[src/rtl/if_fetch_unit.sv]
// Instruction-fetch stage with IF/ID pipeline register.
// Keeps one request outstanding to a variable-latency memory, drops wrong-path responses and holds a skid word while ID stalls.
module if_fetch_unit #(
  parameter logic [31:0] RESET_PC = 32'h0000_0000
) (
  input  logic        clk,
  input  logic        reset,
  input  logic        stall,
  input  logic [1:0]  jb_flag,
  input  logic [31:0] branch_target,
  input  logic [31:0] jump_addr,
  output logic        imem_req,
  output logic [31:0] imem_addr,
  input  logic        imem_rvalid,
  input  logic [31:0] imem_rdata,
  output logic [31:0] if_id_instr,
  output logic [31:0] if_id_pc_plus4,
  output logic        if_id_valid
);

  typedef enum logic [1:0] {
    FETCH = 2'd0,
    WAIT  = 2'd1,
    HOLD  = 2'd2,
    DROP  = 2'd3
  } state_t;

  state_t      state_q, state_d;
  logic [31:0] pc_q, pc_d;
  logic [31:0] addr_q, addr_d;
  logic [31:0] skid_q, skid_d;
  logic [31:0] instr_q, instr_d;
  logic [31:0] pc4_q, pc4_d;
  logic        valid_q, valid_d;

  logic        redirect;
  logic [31:0] target_raw;
  logic [31:0] target;
  logic [31:0] pc_plus4;

  // jb_flag=11 shares the jump path; targets are always word aligned
  assign redirect   = (jb_flag != 2'b00);
  assign target_raw = (jb_flag == 2'b01) ? branch_target : jump_addr;
  assign target     = target_raw & 32'hFFFF_FFFC;
  assign pc_plus4   = pc_q + 32'd4;

  always_comb begin
    state_d = state_q;
    pc_d    = pc_q;
    addr_d  = addr_q;
    skid_d  = skid_q;
    instr_d = instr_q;
    pc4_d   = pc4_q;
    valid_d = valid_q;

    // Redirect flushes, otherwise a non-stalled cycle bubbles unless a word loads below
    if (redirect || !stall) begin
      instr_d = '0;
      valid_d = 1'b0;
    end

    unique case (state_q)
      FETCH: begin
        addr_d = pc_q;
        if (redirect) begin
          pc_d    = target;
          state_d = DROP;
        end else begin
          state_d = WAIT;
        end
      end

      WAIT: begin
        if (redirect) begin
          pc_d    = target;
          state_d = imem_rvalid ? FETCH : DROP;
        end else if (imem_rvalid && !stall) begin
          instr_d = imem_rdata;
          pc4_d   = pc_plus4;
          valid_d = 1'b1;
          pc_d    = pc_plus4;
          state_d = FETCH;
        end else if (imem_rvalid) begin
          skid_d  = imem_rdata;
          state_d = HOLD;
        end
      end

      HOLD: begin
        if (redirect) begin
          skid_d  = '0;
          pc_d    = target;
          state_d = FETCH;
        end else if (!stall) begin
          instr_d = skid_q;
          pc4_d   = pc_plus4;
          valid_d = 1'b1;
          pc_d    = pc_plus4;
          state_d = FETCH;
        end
      end

      DROP: begin
        // Latest redirect wins; leave only once the stale response has been absorbed
        if (redirect) begin
          pc_d = target;
        end
        if (imem_rvalid) begin
          state_d = FETCH;
        end
      end

      default: state_d = FETCH;
    endcase
  end

  always_ff @(posedge clk) begin
    if (reset) begin
      state_q <= FETCH;
      pc_q    <= RESET_PC & 32'hFFFF_FFFC;
      addr_q  <= RESET_PC & 32'hFFFF_FFFC;
      skid_q  <= '0;
      instr_q <= '0;
      pc4_q   <= '0;
      valid_q <= 1'b0;
    end else begin
      state_q <= state_d;
      pc_q    <= pc_d;
      addr_q  <= addr_d;
      skid_q  <= skid_d;
      instr_q <= instr_d;
      pc4_q   <= pc4_d;
      valid_q <= valid_d;
    end
  end

  // Gated by reset so no request escapes while reset is held in FETCH
  assign imem_req       = (state_q == FETCH) && !reset;
  assign imem_addr      = (state_q == FETCH) ? pc_q : addr_q;
  assign if_id_instr    = instr_q;
  assign if_id_pc_plus4 = pc4_q;
  assign if_id_valid    = valid_q;

endmodule

[config.mk]
export PLATFORM = ihp-sg13g2
export DESIGN_NAME = if_fetch_unit
export DESIGN_NICKNAME = d
export VERILOG_FILES = /design/src/rtl/if_fetch_unit.sv
export SDC_FILE = /design/constraint.sdc
export NUM_CORES = 1
export LEC_CHECK = 0
export ABC_AREA = 1
export BUFFER_PORTS_ARGS = -buffer_cell sg13g2_buf_2
export CORE_UTILIZATION = 55
export DETAILED_ROUTE_END_ITERATION = 10
export PLACE_DENSITY = 0.92
export SLEW_MARGIN = 20
export SYNTH_ARGS = -nofsm -noshare
export SYNTH_HDL_FRONTEND = slang
export SYNTH_SLANG_ARGS = --single-unit
[constraint.sdc]
create_clock -name clk -period 3.2 [get_ports clk]
set_input_delay 0 -clock clk [delete_from_list [all_inputs] [get_ports clk]]
set_output_delay 0 -clock clk [all_outputs]
set_load 0.02 [all_outputs]
==> out/qor.yml, run 1 <==
placed_design:
  place_inst: 1314
  gp_congestion: 0.5975
  post-dp-hpwl_um: 25470
  portBuffers: 193
timing:
  fmax_mhz: 339.3
  drv_fanout: 1
  worst_slew_pin_slew_ps: 399.1
  fin_skew_ps: 7.139
  maxSlewHeadroom_pct: 84.08
  grt_setup_unrepaired: "no"
  hold_viol: 0
  setup_tns_ps: 0
  slew_viol_final: 0
  setup_viol: 0
  period_share_pct: 92.10
  period_needed_ps: 2947
run_status:
  violations: "fanout limit"
  outcome: "complete, but fails checks"
finish:
  fillers: 1005
  final_cell_mix: "buf_2 (194), a21oi_1 (173), dfrbpq_1 (159), tiehi (159), nor2_1 (153)"
  antennaDiodeCount: 0
  regArea_um2: 7789
  syn_to_final_growth_pct: 38.89
  finalNonFillerCells: 1435
  nNetsFinal: 1538
  multi_input_area_um2: 5743
  final_common_cell: "buf_2"
  layout-drive-gt1-share_pct: 17.63
critical_path:
  setup.worst_path.end_class: "flop"
  cp_cell_sequence: "nand2_2, nor3_2, nand4_1, nor3_2, nand4_1, nor3_2, nand4_1, buf_2, nor3_2, nand4_1, nor3_2, nand4_1, nand3_1, nand2_2, a21oi_2"
  cp.depth: 15
  cp_max_fo: 6
  timing.rr.end: "pc_q[31]$_SDFFE_PP0P_"
  reg2reg_slack_ps: 250
  worst-setup-path-type: "flop to flop"
  reg2reg_from: "pc_q[2]$_SDFFE_PP0P_"
  start_kind: "flop"
  cp.buffers_inverters: 1
  crit_arrival_ps: 3190
  slowest_delay_ps: 320
  crit_required_ps: 3440
  critical_path.top_delay_family: "simple AND/OR/NAND/NOR gates"
  cp_slowest_cell: "nand4_1"
  ff2ff_path_depth: 15
min_path:
  hold_class: "primary input to flop"
  min_from: "jump_addr[10]"
  hold_end: "pc_q[10]$_SDFFE_PP0P_"
  hold_path_depth: 4
power_and_ir_drop:
  leakage_nw: 509.9
  ir_drop_mv: 3.573
  power_density_nw_per_um2: 292.9
die:
  io_pins: 200
  num_rows: 42
  dieArea_um2: 38930
  fp.dieW_um: 197.3
  die_h_um: 197.3
  initial_utilization_pct: 56.42
  tap_cells: 0
  core_um2: 25680
detailed_routing:
  detail-route-antenna-nets: 0
  drtPass1Iterations: 5
  drt-wirelength-per-cell_um: 26.23
  drt_iter0_drc: 748
  viasPerCell: 5.835
  drc: 0
  wl_um: 37650
  vias: 8373
logic_synthesis:
  synth_seq_area_share_pct: 53.77
  syn_area_um2: 14490
  syn_inst: 947
  ys_seq_elements: 159
  syn_area_per_cell_um2: 15.30
  ys_types: 28
  yosysWarnings: 1
clock_tree:
  clock_latency_ps: 370
  path_clk_slew_ps: 30
  htreeDepth: 5
  clockBufferDepth: 3
  cts_tree: "done"
  cts.sinks: 159
  cts_root_buffer: "buf_8"
  numCtsBuffers: 49
  post_cts_resized: 0
global_route:
  antenna_found_initial: 0
  grt_pass1_vias: 8195
  grt-ovfl-total: 0
  grt_max_degree: 17
  grt_first_pass_wirelength_um: 57680
  groute.usage.overall_pct: 12.80
run:
  cap_violations: 0
[layout make-up]
type	instances	share of cell area (%)
tie cells	161	5.807
flip-flops and latches	159	38.71
repair buffers	351	17.52
multi-input cells	643	28.54
clock buffers	49	7.475
clock inverters	1	0.02705
inverters	71	1.921
[flip-flops by register name, indices dropped and copies added (netlist names)]
name            cells
if_id_instr        32
if_id_valid         1
pc_q               30
state_q             2
skid_q             32
addr_q             32
if_id_pc_plus4     30
[cells by family (layout without fill, tap and decap cells)]
group / after synthesis / after routing / synth area share [%]
DFF: 159 / 159 / 53.77
other: 2 / 161 / 0.1002
AOI/OAI and AO/OA: 273 / 273 / 17.85
xor gates and xnor gates: 20 / 20 / 2.004
muxes: 5 / 5 / 0.6262
buffers and inverters: 143 / 472 / 6.500
and+or+nand+nor: 345 / 345 / 19.15
[per-stage QoR]
step	util [%]	hold slack, ps	setup slack, ps	total power, W	instance area [µm²]
after floorplan	-	114.5	844.6	0.003407	15640
after global placement	68.02	187.4	462.4	0.003644	17470
after detailed placement	68.02	193.6	257.0	0.003673	17470
after CTS	78.23	1.354	213.1	0.005871	20090
after global routing	78.35	9.202	28.39	0.006082	20120
final	78.35	21.08	252.8	0.005894	20120
[worst reg2reg max path, stage by stage (launching register included)]
cell and delay, ps:
dfrbpq_1 250, nand2_2 100, nor3_2 160, nand4_1 320, nor3_2 200, nand4_1 270, nor3_2 200, nand4_1 140
buf_2 130, nor3_2 140, nand4_1 250, nor3_2 240, nand4_1 170, nand3_1 100, nand2_2 80, a21oi_2 60
[cells in the mapped netlist]
cell type | number | share of area, %
a21o_1 | 1 | 0.088
a21oi_1 | 173 | 11
a21oi_2 | 2 | 0.20
a221oi_1 | 7 | 0.70
a22oi_1 | 32 | 2.4
and2_1 | 7 | 0.44
and3_1 | 1 | 0.088
buf_1 | 65 | 3.3
buf_2 | 5 | 0.31
buf_4 | 1 | 0.10
buf_8 | 1 | 0.16
dfrbpq_1 | 159 | 54
inv_1 | 71 | 2.7
mux2_1 | 5 | 0.63
nand2_1 | 73 | 3.7
nand2_2 | 3 | 0.23
nand2b_1 | 7 | 0.44
nand3_1 | 6 | 0.38
nand4_1 | 5 | 0.38
nor2_1 | 153 | 7.7
nor2b_1 | 20 | 1.3
nor3_1 | 65 | 4.1
nor3_2 | 5 | 0.56
o21ai_1 | 58 | 3.6
tiehi | 1 | 0.050
tielo | 1 | 0.050
xnor2_1 | 16 | 1.6
xor2_1 | 4 | 0.40
[report_power, final]
group	total (W)	internal, W	switching, W
sequential	0.00298	0.00291	0.0000712
clock	0.00216	0.00148	0.000674
combinational	0.000758	0.000287	0.000470
total	0.00589	0.00468	0.00122
[worst max path at each step]
stage / slack [ps] / to / from
floorplan: 840 / pc_q[30]$_SDFFE_PP0P_ / pc_q[2]$_SDFFE_PP0P_
global placement: 460 / pc_q[30]$_SDFFE_PP0P_ / pc_q[2]$_SDFFE_PP0P_
detailed placement: 260 / pc_q[31]$_SDFFE_PP0P_ / pc_q[2]$_SDFFE_PP0P_
CTS: 210 / pc_q[31]$_SDFFE_PP0P_ / pc_q[2]$_SDFFE_PP0P_
global route: 30 / pc_q[31]$_SDFFE_PP0P_ / pc_q[2]$_SDFFE_PP0P_
finish: 250 / pc_q[31]$_SDFFE_PP0P_ / pc_q[2]$_SDFFE_PP0P_
[per-layer routing]
metal	wire length, µm	track usage [%]	part of all wire, %
Metal5	18	0	0.048
Metal4	2532	0.8665	6.7
Metal3	15200	17.91	40
Metal2	19890	34.35	53
[timing repair]
| action | in CTS | in global routing |
|---|---|---|
| setup buffers | 0 | 2 |
| endpoints found under the hold margin | 100 | 1 |
| setup endpoints to repair | 0 | 4 |
| hold buffers | 68 | 1 |
No activity file was read; power rests on OpenSTA's default activity.
==> run 2, diff against run 1 <==
--- a/config.mk
+++ b/config.mk
@@ -6,10 +6,10 @@
 export NUM_CORES = 1
 export LEC_CHECK = 0
 export ABC_AREA = 1
-export BUFFER_PORTS_ARGS = -buffer_cell sg13g2_buf_2
-export CORE_UTILIZATION = 55
+export CORE_UTILIZATION = 61
 export DETAILED_ROUTE_END_ITERATION = 10
-export PLACE_DENSITY = 0.92
+export DONT_BUFFER_PORTS = 1
+export PLACE_DENSITY = 0.89
 export SLEW_MARGIN = 20
 export SYNTH_ARGS = -nofsm -noshare
 export SYNTH_HDL_FRONTEND = slang
==> run 2 against run 1 <==
  * The run still ends with fanout limit unresolved
  * Power fell by 0.58%
  * Clock skew hardly changed
  * Core utilization increased by 4.1 points
  * Via count down 0.69%
  * Critical path type unchanged
  * Clock power about the same
  * First-iteration DRC count increased by 3.1%
  * Flip-flop and latch count unchanged
  * Global-route usage rose by 1.4 points
  * Design area fell by 4.9%
  * Sequential share of layout area is 2.0 points higher
  * Worst hold slack worse by 1.5 ps
==> out/qor.yml, run 2 (same netlist as run 1, synthesis figures left out) <==
run_status:
  outcome: "complete, but fails checks"
  violations: "fanout limit"
finish:
  finalNonFillerCells: 1292
  syn_to_final_growth_pct: 32.12
  antennaDiodeCount: 0
  layout-drive-gt1-share_pct: 4.644
  final_common_cell: "a21oi_1"
  nNetsFinal: 1395
  fillers: 747
  multi_input_area_um2: 5743
  regArea_um2: 7789
  final_cell_mix: "a21oi_1 (173), dfrbpq_1 (159), tiehi (159), nor2_1 (153), dlygate4sd3_1 (114)"
detailed_routing:
  drc: 0
  drtPass1Iterations: 5
  drt_iter0_drc: 771
  viasPerCell: 6.436
  wl_um: 40180
  vias: 8315
  drt-wirelength-per-cell_um: 31.10
  detail-route-antenna-nets: 0
clock_tree:
  numCtsBuffers: 49
  post_cts_resized: 0
  cts.sinks: 159
  clockBufferDepth: 3
  htreeDepth: 5
  cts_root_buffer: "buf_8"
  clock_latency_ps: 370
  cts_tree: "done"
  path_clk_slew_ps: 30
die:
  dieArea_um2: 35760
  die_h_um: 189.1
  fp.dieW_um: 189.1
  num_rows: 40
  core_um2: 23220
  io_pins: 200
  tap_cells: 0
  initial_utilization_pct: 62.38
critical_path:
  start_kind: "flop"
  cp_slowest_cell: "nand4_1"
  crit_end: "pc_q[31]$_SDFFE_PP0P_"
  worst-setup-path-type: "flop to flop"
  crit_required_ps: 3440
  slowest_delay_ps: 270
  setup.worst_path.end_class: "flop"
  cpMostUsedCell: "nor3_2"
  reg2reg_slack_ps: 340
  cp-startpoint: "pc_q[2]$_SDFFE_PP0P_"
  crit_arrival_ps: 3100
  cp_max_fo: 6
  timing.rr.end: "pc_q[31]$_SDFFE_PP0P_"
  ff2ff_path_depth: 16
  cp_cell_sequence: "nand2_2, nor3_2, nand4_1, buf_2, nor3_2, nand4_1, nor3_2, nand4_1, nor3_2, nand4_1, nor3_2, nand3_1, nand2_1, nand3_1, nand2_2, a21oi_2"
  reg2reg_from: "pc_q[2]$_SDFFE_PP0P_"
timing:
  grt_setup_unrepaired: "no"
  fin_skew_ps: 7.084
  worst_slew_pin_slew_ps: 380.5
  period_share_pct: 89.39
  hold_viol: 0
  holdWs_ps: 19.56
  drv_fanout: 1
  fmax_mhz: 349.6
  period_needed_ps: 2860
  slew_viol_final: 0
  setup_viol: 0
  maxSlewHeadroom_pct: 84.83
  setup_tns_ps: 0
global_route:
  grt_first_pass_wirelength_um: 57740
  grt_pass1_vias: 7736
  groute.usage.overall_pct: 14.21
  antenna_found_initial: 0
  grt_max_degree: 113
  grt-ovfl-total: 0
placed_design:
  place_inst: 1106
  post-dp-hpwl_um: 22600
  portBuffers: 0
  gp_congestion: 0.5976
power_and_ir_drop:
  power_frac_clock_pct: 37.1
  ir_drop_mv: 2.875
  leakage_nw: 427.1
  combPwrFrac_pct: 11.8
  pwr-share-seq_pct: 51.1
  p_sw_w: 0.001234
  swShare_pct: 21.06
  p_int_w: 0.004625
  power_density_nw_per_um2: 306.1
min_path:
  hold_path_depth: 5
  hold_class: "primary input to flop"
run:
  cap_violations: 0
## run 2: changes by cell type in the layout (fill, tap and decap cells not counted), sizes merged
| cell | change |
|---|---|
| buf | -188 |
| dlygate4sd3 | +45 |
## run 2: what timing repair did
item,in CTS,in global routing
setup endpoints to repair,0,2
setup buffers,0,2
hold buffers,114,0
endpoints found under the hold margin,129,0
## run 2: through the flow
| step | utilization [%] | worst slack (ps) | instance area, µm² | total power (W) |
|---|---|---|---|---|
| after CTS | 81.73 | 233.8 | 18980 | 0.005791 |
| after floorplan | - | 844.6 | 15640 | 0.003407 |
| after global routing | 82.42 | 71.13 | 19140 | 0.006028 |
| final | 82.42 | 339.5 | 19140 | 0.005860 |
| after global placement | 67.21 | 460.9 | 15610 | 0.003516 |
| after detailed placement | 67.21 | 334.4 | 15610 | 0.003538 |
## run 2: how the worst min path moves through the flow
stage / from / end
2_1_floorplan: imem_rdata[0] / if_id_instr[0]$_SDFF_PP0_
3_3_place_gp: imem_rdata[28] / if_id_instr[28]$_SDFF_PP0_
3_5_place_dp: imem_rdata[28] / if_id_instr[28]$_SDFF_PP0_
4_1_cts: stall / skid_q[16]$_SDFFE_PP0P_
5_1_grt: branch_target[31] / pc_q[31]$_SDFFE_PP0P_
6_report: branch_target[31] / pc_q[31]$_SDFFE_PP0P_
## run 2: critical path, delay by kind of cell, from the launching register on
kind,cells,cell delay [ps]
AO/OA/AOI/OAI,1,50
AND/OR/NAND/NOR,14,2320
flip-flops,1,250
buffers and inverters,1,120
## run 2: per-layer routing
metal	vias to the layer above	global-route usage [%]	routed length (µm)
Metal2	3885	38.11	19980
Metal1	3852	-	-
Metal5	-	0	11
Metal4	4	2.411	4425
Metal3	574	18.88	15760
## run 2: final cells by class
cell class	count	share of cell area, %
Sequential cell	159	40.69
Multi-Input combinational cell	643	30.00
Timing Repair Buffer	208	13.30
Clock buffer	49	7.858
Tie cell	161	6.104
Inverter	71	2.019
Clock inverter	1	0.02844
## run 2: power by group through the flow
stage          Combinational, W  Sequential [W]  Clock, W
6_report               0.000693         0.00299   0.00217
5_1_grt                0.000759         0.00300   0.00227
4_1_cts                0.000651         0.00299   0.00215
3_5_place_dp           0.000529         0.00301         0
3_3_place_gp           0.000512         0.00300         0
2_1_floorplan          0.000424         0.00298         0
